### config.mk
export PLATFORM = ihp-sg13g2
export DESIGN_NAME = uart_tx_feeder
export DESIGN_NICKNAME = d
export VERILOG_FILES = /design/src/rtl/uart_tx_feeder.sv
export SDC_FILE = /design/constraint.sdc
export NUM_CORES = 1
export LEC_CHECK = 0
export BUFFER_PORTS_ARGS = -buffer_cell sg13g2_buf_1
export CELL_PAD_IN_SITES_DETAIL_PLACEMENT = 2
export CELL_PAD_IN_SITES_GLOBAL_PLACEMENT = 2
export CORE_MARGIN = 35
export CORE_UTILIZATION = 47
export CTS_CLUSTER_SIZE = 4
export DETAILED_ROUTE_END_ITERATION = 8
export PLACE_DENSITY_LB_ADDON = 0.1
export RECOVER_POWER = 25
export SYNTH_ARGS = -nofsm -noshare
export SYNTH_HDL_FRONTEND = slang
export SYNTH_SLANG_ARGS = --single-unit
### constraint.sdc
create_clock -name clk -period 1.7 [get_ports clk]
set_input_delay 0.17 -clock clk [delete_from_list [all_inputs] [get_ports clk]]
set_output_delay 0.17 -clock clk [all_outputs]
set_load 0.05 [all_outputs]
### src/rtl/uart_tx_feeder.sv
// Buffered byte source for a UART transmitter: a FIFO feeds one byte per frame,
// holding start high for START_CYCLES and then enforcing a GAP_CYCLES frame gap.
module uart_tx_feeder #(
    parameter int D_WIDTH      = 8,
    parameter int DEPTH        = 16,
    parameter int START_CYCLES = 100,
    parameter int GAP_CYCLES   = 1200
) (
    input  logic                     clk,
    input  logic                     arst_n,
    input  logic                     en,
    input  logic                     s_valid,
    input  logic [D_WIDTH-1:0]       s_data,
    output logic                     s_ready,
    output logic                     start,
    output logic [D_WIDTH-1:0]       data_in,
    output logic                     busy,
    output logic [$clog2(DEPTH):0]   count
);

    localparam int AW      = $clog2(DEPTH);
    localparam int CNT_W   = AW + 1;
    localparam int MAX_CYC = (START_CYCLES > GAP_CYCLES) ? START_CYCLES : GAP_CYCLES;
    localparam int CW      = $clog2(MAX_CYC + 1);

    typedef enum logic [1:0] {
        IDLE,
        START,
        GAP
    } state_e;

    state_e               state_q, state_d;
    logic [CW-1:0]        cyc_q, cyc_d;
    logic                 start_q, start_d;
    logic [D_WIDTH-1:0]   data_q, data_d;
    logic [AW-1:0]        wr_ptr_q, wr_ptr_d;
    logic [AW-1:0]        rd_ptr_q, rd_ptr_d;
    logic [CNT_W-1:0]     count_q, count_d;
    logic [D_WIDTH-1:0]   mem [DEPTH];

    logic push;
    logic pop;

    // Full is judged on registered occupancy only, so a same-cycle pop never opens a slot.
    assign s_ready = (count_q < CNT_W'(DEPTH));
    assign push    = s_valid && s_ready;
    assign pop     = (state_q == IDLE) && en && (count_q != '0);

    assign start   = start_q;
    assign data_in = data_q;
    assign count   = count_q;
    assign busy    = (state_q != IDLE) || (count_q != '0);

    always_comb begin
        // NOTE: every _d defaults to its _q first so no path through the case infers a latch.
        state_d  = state_q;
        cyc_d    = cyc_q;
        start_d  = start_q;
        data_d   = data_q;
        wr_ptr_d = wr_ptr_q;
        rd_ptr_d = rd_ptr_q;
        count_d  = count_q;

        if (push) wr_ptr_d = wr_ptr_q + 1'b1;
        if (pop)  rd_ptr_d = rd_ptr_q + 1'b1;

        case ({push, pop})
            2'b10:   count_d = count_q + 1'b1;
            2'b01:   count_d = count_q - 1'b1;
            default: count_d = count_q;
        endcase

        case (state_q)
            IDLE: begin
                if (pop) begin
                    data_d  = mem[rd_ptr_q];
                    start_d = 1'b1;
                    cyc_d   = CW'(START_CYCLES - 1);
                    state_d = START;
                end
            end
            START: begin
                if (cyc_q == '0) begin
                    start_d = 1'b0;
                    cyc_d   = CW'(GAP_CYCLES - 1);
                    state_d = GAP;
                end else begin
                    cyc_d = cyc_q - 1'b1;
                end
            end
            GAP: begin
                // data_in stays put through the gap in case the UART samples late.
                if (cyc_q == '0) begin
                    state_d = IDLE;
                end else begin
                    cyc_d = cyc_q - 1'b1;
                end
            end
            default: begin
                state_d = IDLE;
                start_d = 1'b0;
            end
        endcase
    end

    // NOTE: state uses non-blocking assignments so every flop samples pre-edge values.
    always_ff @(posedge clk or negedge arst_n) begin
        if (!arst_n) begin
            state_q  <= IDLE;
            cyc_q    <= '0;
            start_q  <= 1'b0;
            data_q   <= '0;
            wr_ptr_q <= '0;
            rd_ptr_q <= '0;
            count_q  <= '0;
        end else begin
            state_q  <= state_d;
            cyc_q    <= cyc_d;
            start_q  <= start_d;
            data_q   <= data_d;
            wr_ptr_q <= wr_ptr_d;
            rd_ptr_q <= rd_ptr_d;
            count_q  <= count_d;
        end
    end

    // NOTE: storage is not reset; cleared pointers and count make stale contents unreachable.
    always_ff @(posedge clk) begin
        if (push) mem[wr_ptr_q] <= s_data;
    end

endmodule

==> metrics.txt, run 1 <==
maxcap violations 0; Post-Syn Instances 546; Worst EP arrival 1.75 ns; Yosys top cell by area dfrbpq_1; clk root buf buf_8; n_taps 0; Area Overhead vs Synth 19.42%; min-delay src s_data[4]; clk_skew 0.007886 ns; Buffers on Ports 27; pin count of the biggest net entering global routing 17; Critical Path Start Type register; minimum clock period after layout 1.496 ns; Synth top area share 0.5749; Final setup viols 0; final net count 777; drt drc 0; worst hold path class primary input to register; gr ovfl total 0; f_max 668.6 MHz; cell with the most instances after synthesis dfrbpq_1; initial antenna violation count 0; FF-to-FF path depth 6; Worst Hold Depth 2; reg2reg end mem[4][2]; # diodes 0; Core ar. 28580 um^2; CTS max path bufs 3; detailed placement HPWL 20.13 mm; clk sinks 163; outcome finished, violations left; die area 58520 um^2; total power 16290 uW; global-route wire length before repair 42.78 mm; synth unique cells 36; post-synthesis area per instance 25.44 um^2; RD Place Congestion 0.5059; failing checks max-fanout violations; first-pass iteration count of the detailed router 4; Ports 28; H-tree levels 5; CTS buffer count 49; initial core utilization 0.4860; max-fanout violation count 1; r2r setup slk 0.20 ns; wire length on Metal4 265 um; Setup WS post-layout 0.2044 ns; Yosys reg bits 163; Detail Route Antenna Nets 0; post-synth design cell area 13890 um^2; Area contributors post-synth dfrbpq_1, mux2_1, mux4_1, buf_1, o21ai_1; Period Utilization, post-route 0.8797; Iter 0 DRT Violations 148; Synth warnings 1; Clock Latency Late Sink 0.37 ns; Setup crit end kind register; share of layout cells above drive strength 1 0.08747; Placed Instance Area 15060 um^2; RSZ-0062 raised after global routing false; Worst Hold Endpoint mem[13][4]; power density over cell area 982.4 nW/um^2; Pleak 0.8513 uW; most frequent cells after synthesis dfrbpq_1, mux2_1, buf_1; vias in the first global route 5492; post-DR wirelength/cell 36.48 um; Via Count 4794; total track usage 0.06471; Metal2 WL 16.11 mm; CP Data Required Time 1.95 ns; Crit Path Max Fanout 7; final hold vios 0; final instance area 16590 um^2; Slew Limit Fails 0; Place WS 0.2141 ns; CTS tree done; DIE HEIGHT 241.9 um; maximum vdd drop 7.830 mV; Metal3 Wirelength 11.57 mm; WS Path Type register to register; Routed WL 27.95 mm; via/cell ratio 6.258; worst r2r src count[4]; Row Count 44; total negative slack 0 ns; post-CTS resize count 0; Tightest Pin Transition 0.3713 ns; post-synthesis sequential area ratio 0.5749; top_reg_cell synth dfrbpq_1; clock-pin slew on the worst setup and hold paths 0.03 ns; DIE WIDTH 241.9 um; Worst slew margin 0.8519
==> placed cells by master (no fill, tap or decap), types with 5 or more instances in the layout <==
master	Yosys	layout
tiehi	1	128
buf_16	1	16
nor2b_1	6	6
o21ai_1	26	26
mux4_1	39	39
dfrbpq_1	163	163
nor2_1	22	23
and2_1	5	5
buf_8	1	33
nand3_1	5	5
a21oi_1	6	6
nor3_1	9	9
xnor2_1	7	7
nand2b_1	8	8
buf_1	43	81
nand2_1	16	16
mux2_1	138	138
buf_2	6	10
inv_1	10	13
==> state kept, by name, indices dropped and copies added, names as in the netlist <==
signal / cells
count: 5
state_q: 2
wr_ptr_q: 4
start: 1
mem: 128
rd_ptr_q: 4
cyc_q: 11
data_in: 8
==> stage by stage <==
step | utilization | hold slack [ns] | std cells
2_1_floorplan | - | 0.2670 | 673
3_3_place_gp | 0.5269 | 0.2984 | 713
3_5_place_dp | 0.5269 | 0.3022 | 713
4_1_cts | 0.5807 | 0.009996 | 766
5_1_grt | 0.5804 | 0.005871 | 766
6_report | 0.5804 | 0.02278 | 766
==> cell type report <==
class,count,area (um^2)
clock buffer,49,1504
tie,128,929.0
multi-input combinational,319,5374
inverter,10,54.43
clock inverter,3,16.33
sequential,163,7985
timing repair buffer,94,723.9
fill,1532,11990
==> power breakdown <==
part | internal (uW) | total [uW] | switching (uW)
registers | 7650 | 8440 | 790
clock network | 2790 | 4070 | 1270
logic | 2170 | 3780 | 1610
total | 12600 | 16300 | 3680
==> worst max-delay path by stage <==
stage | start | to | slack [ns] | depth (start not counted)
finish | count[4] | mem[4][2] | 0.20 | 6
global route | count[4] | mem[4][5] | 0.09 | 6
CTS | count[2] | busy | 0.19 | 4
detailed placement | s_valid | mem[7][4] | 0.21 | 8
global placement | s_valid | mem[14][1] | 0.29 | 7
floorplan | count[4] | mem[1][0] | 0.39 | 6
==> cell families after synthesis <==
logic type / count (synthesis) / synth area share
multiplexers: 177 / 0.2873
other: 1 / 0.0005225
flip-flops: 163 / 0.5749
XOR/XNOR: 10 / 0.01045
AND/OR/NAND/NOR: 90 / 0.05944
buffers and inverters: 63 / 0.03736
AO/OA/AOI/OAI: 42 / 0.03004
==> critical path, stage by stage, from the launching register on <==
cell and delay [ns]:
dfrbpq_1 0.23, nand2b_1 0.15, nor2_1 0.13, nand2b_1 0.17, nor2_1 0.18, buf_1 0.28, mux2_1 0.22
==> metal layers <==
| metal | global-route usage | vias to the layer above | share of wire |
|---|---|---|---|
| Metal5 | 0 | - | 0 |
| Metal4 | 0.001032 | 0 | 0.0095 |
| Metal3 | 0.09723 | 34 | 0.41 |
| Metal2 | 0.1680 | 2306 | 0.58 |
| Metal1 | - | 2454 | - |
==> timing repair <==
item / in CTS / in global routing
hold buffers: 1 / 0
setup buffers: 0 / 0
endpoints found under the hold margin: 1 / 0
No activity file was read; power rests on OpenSTA's default activity.
==> run 2: changes to the inputs <==
- ABC_AREA: default -> 1
- CORE_UTILIZATION: 47 -> 40
- GPL_TIMING_DRIVEN: default -> 0
==> run 2 against run 1 <==
  * The run still ends with max-fanout violations unresolved
  * Cell count increased by 49%
  * Core utilization decreased by 7.1 points
  * Sequential share of layout area decreased by 1.8 points
  * Cell area increased by 3.9%
  * Clock skew decreased by 0.0023 ns
  * Power decreased by 15%
  * Die area increased by 13%
  * Non-clock buffer count increased by 51
  * Fmax decreased by 6.1%
  * Via count increased by 40%
==> metrics.txt, run 2 <==
Worst Hold Depth 3; CTS max path bufs 3; Iter 0 DRT Violations 368; post-synthesis area per instance 16.12 um^2; Row Count 48; CTS buffer count 49; min-delay src s_data[7]; initial core utilization 0.4125; Worst slew margin 0.8342; wire length on Metal4 813 um; post-DR wirelength/cell 33.23 um; Biggest register mem; first-pass iteration count of the detailed router 5; n_taps 0; cell with the most instances after synthesis nand2_1; Worst EP arrival 1.85 ns; most common cell after layout, fill and taps aside nand2_1; RD Place Congestion 0.4972; Worst Hold Endpoint mem[1][7]; dpl cells 1072; CTS tree done; Tightest Pin Transition 0.4158 ns; reg2reg end data_in[3]; maxcap violations 0; Routed WL 37.85 mm; Metal3 Wirelength 17.18 mm; r2r setup slk 0.11 ns; final non-filler cell total 1139; final hold vios 0; global-route wire length before repair 55.63 mm; Metal2 WL 19.83 mm; H-tree levels 5; Via Count 6692; post-synthesis sequential area ratio 0.5728; Crit Path Max Fanout 8; share of layout cells above drive strength 1 0.08867; final net count 1150; Critical Path Start Type register; synth unique cells 26; Pleak 1.100 uW; clk root buf buf_8; clk_skew 0.005591 ns; Post-Syn Instances 865; clock-pin slew on the worst setup and hold paths 0.03 ns; maximum vdd drop 14.71 mV; top_reg_cell synth dfrbpq_1; power density over cell area 805.2 nW/um^2; RSZ-0062 raised after global routing true; most frequent cells after synthesis nand2_1, dfrbpq_1, o21ai_1; pin count of the biggest net entering global routing 17; f_max 628.1 MHz; Ports 28; Yosys top cell by area dfrbpq_1; Setup crit end kind register; Yosys reg bits 163; # diodes 0; post-synth design cell area 13940 um^2; Period Utilization, post-route 0.9366; total track usage 0.07592; Final setup viols 0; drt drc 0; filler instances 2137; FF-to-FF path depth 10; Core ar. 33790 um^2; Synth warnings 1; Place WS -0.2736 ns; WS Path Type register to register; Area contributors post-synth dfrbpq_1, nand2_1, o21ai_1, nand3_1, nand2b_1; Clock Latency Late Sink 0.38 ns; DIE HEIGHT 256.7 um; Detail Route Antenna Nets 0; initial antenna violation count 0; gr ovfl total 0; worst hold path class primary input to register; outcome finished, violations left; CP Data Required Time 1.96 ns; commonest cells after routing, fill and taps aside nand2_1, dfrbpq_1, o21ai_1; vias in the first global route 7328; die area 65880 um^2; Area Overhead vs Synth 23.58%; FF+latch area 7989 um^2; Buffers on Ports 27; worst r2r src rd_ptr_q[0]; DIE WIDTH 256.7 um; max FFs per register 128; failing checks max-fanout violations; minimum clock period after layout 1.592 ns; max-fanout violation count 1; via/cell ratio 5.875; clk sinks 163; Setup WS post-layout 0.1078 ns; area taken by multi-input logic gates 5412 um^2; Synth top area share 0.5728; detailed placement HPWL 28.50 mm; Slew Limit Fails 0
run 2: kinds of logic (layout without fill, tap and decap cells):
group	count (synthesis)	count (layout)	synth area share
xor+xnor	15	15	0.01562
buf+inv	90	237	0.04308
flops	163	163	0.5728
simple gates	393	393	0.2303
other cells	1	128	0.0005206
compound gates	203	203	0.1377
run 2: per-stage QoR:
step	total power (uW)	hold slack [ns]	TNS [ns]	instance area, um^2	util
final	13870	0.1301	0	17230	0.5098
after detailed placement	9661	0.2813	-13.06	15440	0.4570
after global routing	14490	0.1237	-0.5947	17230	0.5098
after CTS	13850	0.1059	0	17130	0.5069
after global placement	9377	0.2751	-2.449	15060	0.4456
after floorplan	8393	0.2657	0	14860	-
run 2: layout make-up:
type,count,share of cell area
multi-input combinational,611,0.3142
inverter,40,0.01295
tie,128,0.05392
timing repair buffer,95,0.04466
sequential,163,0.4637
clock buffer,49,0.08731
buffer,50,0.02233
clock inverter,3,0.0009479
run 2: how the worst max path moves through the flow:
stage                            from         end  slack (ns)  depth (start not counted)
after global routing         count[4]   mem[1][3]       -0.06                          8
after CTS                 rd_ptr_q[0]  data_in[5]        0.01                         10
after global placement        s_valid   mem[1][5]       -0.08                          7
after detailed placement  rd_ptr_q[0]  data_in[6]       -0.27                         11
final                     rd_ptr_q[0]  data_in[3]        0.11                         10
after floorplan              count[4]   mem[7][0]        0.20                          7
run 2: power by group:
group | switching (uW) | total, uW | internal (uW)
Clock | 1300 | 4100 | 2800
Combinational | 2200 | 3250 | 1060
Sequential | 296 | 6520 | 6220
run 2: timing repair:
item                                   in CTS  in global routing
setup buffers                               9                  5
pin swaps                                   3                  7
hold buffers                                2                  0
gates resized for setup                    17                 22
endpoints found under the hold margin       2                  0
setup endpoints to repair                  92                 60
run 2: critical path: stages (launching register included):
cell	delay (ns)
dfrbpq_1	0.18
buf_2	0.11
buf_8	0.11
buf_1	0.14
buf_1	0.21
nand2b_1	0.09
nand3_1	0.21
nand3_1	0.09
nand3_1	0.13
a21oi_2	0.11
a21o_1	0.09
run 2: layer usage:
metal   vias to the layer above  global-route usage  part of all wire
Metal2                     3165              0.1823              0.52
Metal5                        -                   0           0.00058
Metal4                        3            0.002539             0.021
Metal1                     3442                   -                 -
Metal3                       82              0.1247              0.45
==> run 3: changes to the inputs <==
- CORE_ASPECT_RATIO: default -> 2
==> run 3 against run 2 <==
  * The flow still finishes with violations (max-fanout violations)
  * Sequential power about the same
  * Cell count increased by 0.53%
  * Core utilization decreased by 0.38 points
  * Critical path depth increased by 4
  * Power increased by 0.93%
  * Register-to-register slack about the same
  * Worst setup slack got worse by 0.00064 ns
  * Routed wire length increased by 8.5%
  * Flip-flop and latch count unchanged
  * Clock power about the same
  * Cell area increased by 0.76%
  * Clock skew increased by 0.0058 ns
==> metrics.txt, run 3 (synthesis results as in run 2) <==
outcome finished, violations left; failing checks max-fanout violations; most common cell after layout, fill and taps aside nand2_1; first-pass iteration count of the detailed router 4; maximum vdd drop 11.31 mV; worst hold path class primary input to register; Int Pwr 10120 uW; CP dominant cell by count nand2_2; # diodes 0; Routed WL 41.05 mm; Metal2 WL 25.41 mm; switching pwr 3881 uW; Biggest register mem; final net count 1156; Final setup viols 0; Ports 28; Detail Route Antenna Nets 0; CTS buffer count 49; share of layout cells above drive strength 1 0.1022; Crit Path Max Fanout 7; Setup crit end kind register; CTS tree done; Row Count 69; global-route wire length before repair 58.21 mm; CTS max path bufs 3; commonest cells after routing, fill and taps aside nand2_1, dfrbpq_1, o21ai_1; n_taps 0; Largest delay share family, worst path simple AND/OR/NAND/NOR gates; crit path cell chain nor3_2, nand2_2, nor2_2, nand4_1, buf_2, nor2b_2, nand2_2, nand2_2, nand2_2, nand2_2, buf_1, buf_4, nand2_1, o21ai_1; RSZ-0062 raised after global routing true; drt drc 0; clk root buf buf_8; clock-pin slew on the worst setup and hold paths 0.03 ns; clk sinks 163; switching part of the total power 0.2772; total track usage 0.07962; vias in the first global route 7027; via/cell ratio 6.197; worst path bufs/invs 3; dpl cells 1073; final hold vios 0; pin count of the biggest net entering global routing 17; gr ovfl total 0; minimum clock period after layout 1.593 ns; final core occ 0.5060; wire length on Metal4 2.128 mm; clk_skew 0.01141 ns; Iter 0 DRT Violations 477; Metal3 Wirelength 13.52 mm; CP Data Required Time 1.94 ns; Period Utilization, post-route 0.9369; Min Hold Slack 0.1276 ns; Worst slew margin 0.8606; H-tree levels 5; Worst EP arrival 1.83 ns; total negative slack 0 ns; die area 67470 um^2; Worst path max stage delay 0.23 ns; Buffers on Ports 27; maxcap violations 0; f_max 627.8 MHz; detailed placement HPWL 31.38 mm; power density over cell area 806.6 nW/um^2; RD Place Congestion 0.4835; Clock Latency Late Sink 0.38 ns; clock power share 0.295; final non-filler cell total 1145; Tightest Pin Transition 0.3496 ns; DIE HEIGHT 334.0 um; power share of the combinational group 0.240; initial antenna violation count 0; max FFs per register 128; Core ar. 34300 um^2; WS Path Type register to register; Pleak 1.119 uW; max-fanout violation count 1; CP max stage cell dfrbpq_1; post-DR wirelength/cell 35.85 um; initial core utilization 0.4064; Via Count 7096; DIE WIDTH 202.0 um; Area Overhead vs Synth 24.52%; part of the power in registers 0.465; Slew Limit Fails 0; Critical Path Start Type register
-- run 3: cell types whose count changed in the layout (fill, tap and decap cells not counted), sizes merged --
| cell | before | now |
|---|---|---|
| dlygate4sd3 | 2 | 1 |
| buf | 192 | 199 |
-- run 3: per-layer routing --
layer | global-route usage | vias up | share of wire
Metal1 | - | 3464 | -
Metal2 | 0.2375 | 3446 | 0.62
Metal3 | 0.09180 | 186 | 0.33
Metal4 | 0.006757 | 0 | 0.052
Metal5 | 0 | - | 0
-- run 3: path summary, 6_finish.rpt --
| check | start | end | slack, ns | depth (start not counted) |
|---|---|---|---|---|
| max | cyc_q[0] | cyc_q[9] | 0.11 | 14 |
| min | s_data[0] | mem[6][0] | 0.13 | 3 |
| max reg2reg | cyc_q[0] | cyc_q[9] | 0.11 | 14 |
| min reg2reg | mem[4][7] | mem[4][7] | 0.29 | 2 |
| max in group asynchronous | arst_n | cyc_q[4] | 1.11 | 3 |
| min in group asynchronous | arst_n | data_in[7] | 0.23 | 2 |
-- run 3: power by group through the flow --
stage | Combinational, uW | Sequential (uW) | Clock (uW)
floorplan | 1720 | 6680 | 0
global placement | 2860 | 6520 | 0
detailed placement | 3130 | 6550 | 0
CTS | 3250 | 6510 | 4150
global route | 3680 | 6570 | 4320
finish | 3360 | 6520 | 4130
-- run 3: area by class of cell --
type                    instances  area, um^2
inverters                      40       225.0
fillers                      2227       16940
clock buffers                  49        1504
clock inverters                 3       16.33
multi-input cells             611        5443
plain buffers                  50       399.2
repair buffers                101       856.4
tie cells                     128       929.0
flip-flops and latches        163        7985
-- run 3: tightest hold or removal path: cells and delay by family --
family / cells / cell delay (ns)
compound gates: 1 / 0.10
buf+inv: 2 / 0.19
-- run 3: per-stage QoR --
step / area, um^2 / setup WS, ns / power, uW
2_1_floorplan: 14860 / 0.1983 / 8393
3_3_place_gp: 15060 / -0.2459 / 9386
3_5_place_dp: 15450 / -0.3799 / 9673
4_1_cts: 17130 / -0.02455 / 13910
5_1_grt: 17360 / -0.03069 / 14570
6_report: 17360 / 0.1072 / 14000
-- run 3: what timing repair did --
action	CTS	global route
hold endpoints to repair	1	0
hold buffers	1	0
endpoints found under the setup margin	85	107
resized for setup	26	32
pin swaps	6	14
setup buffers	5	14
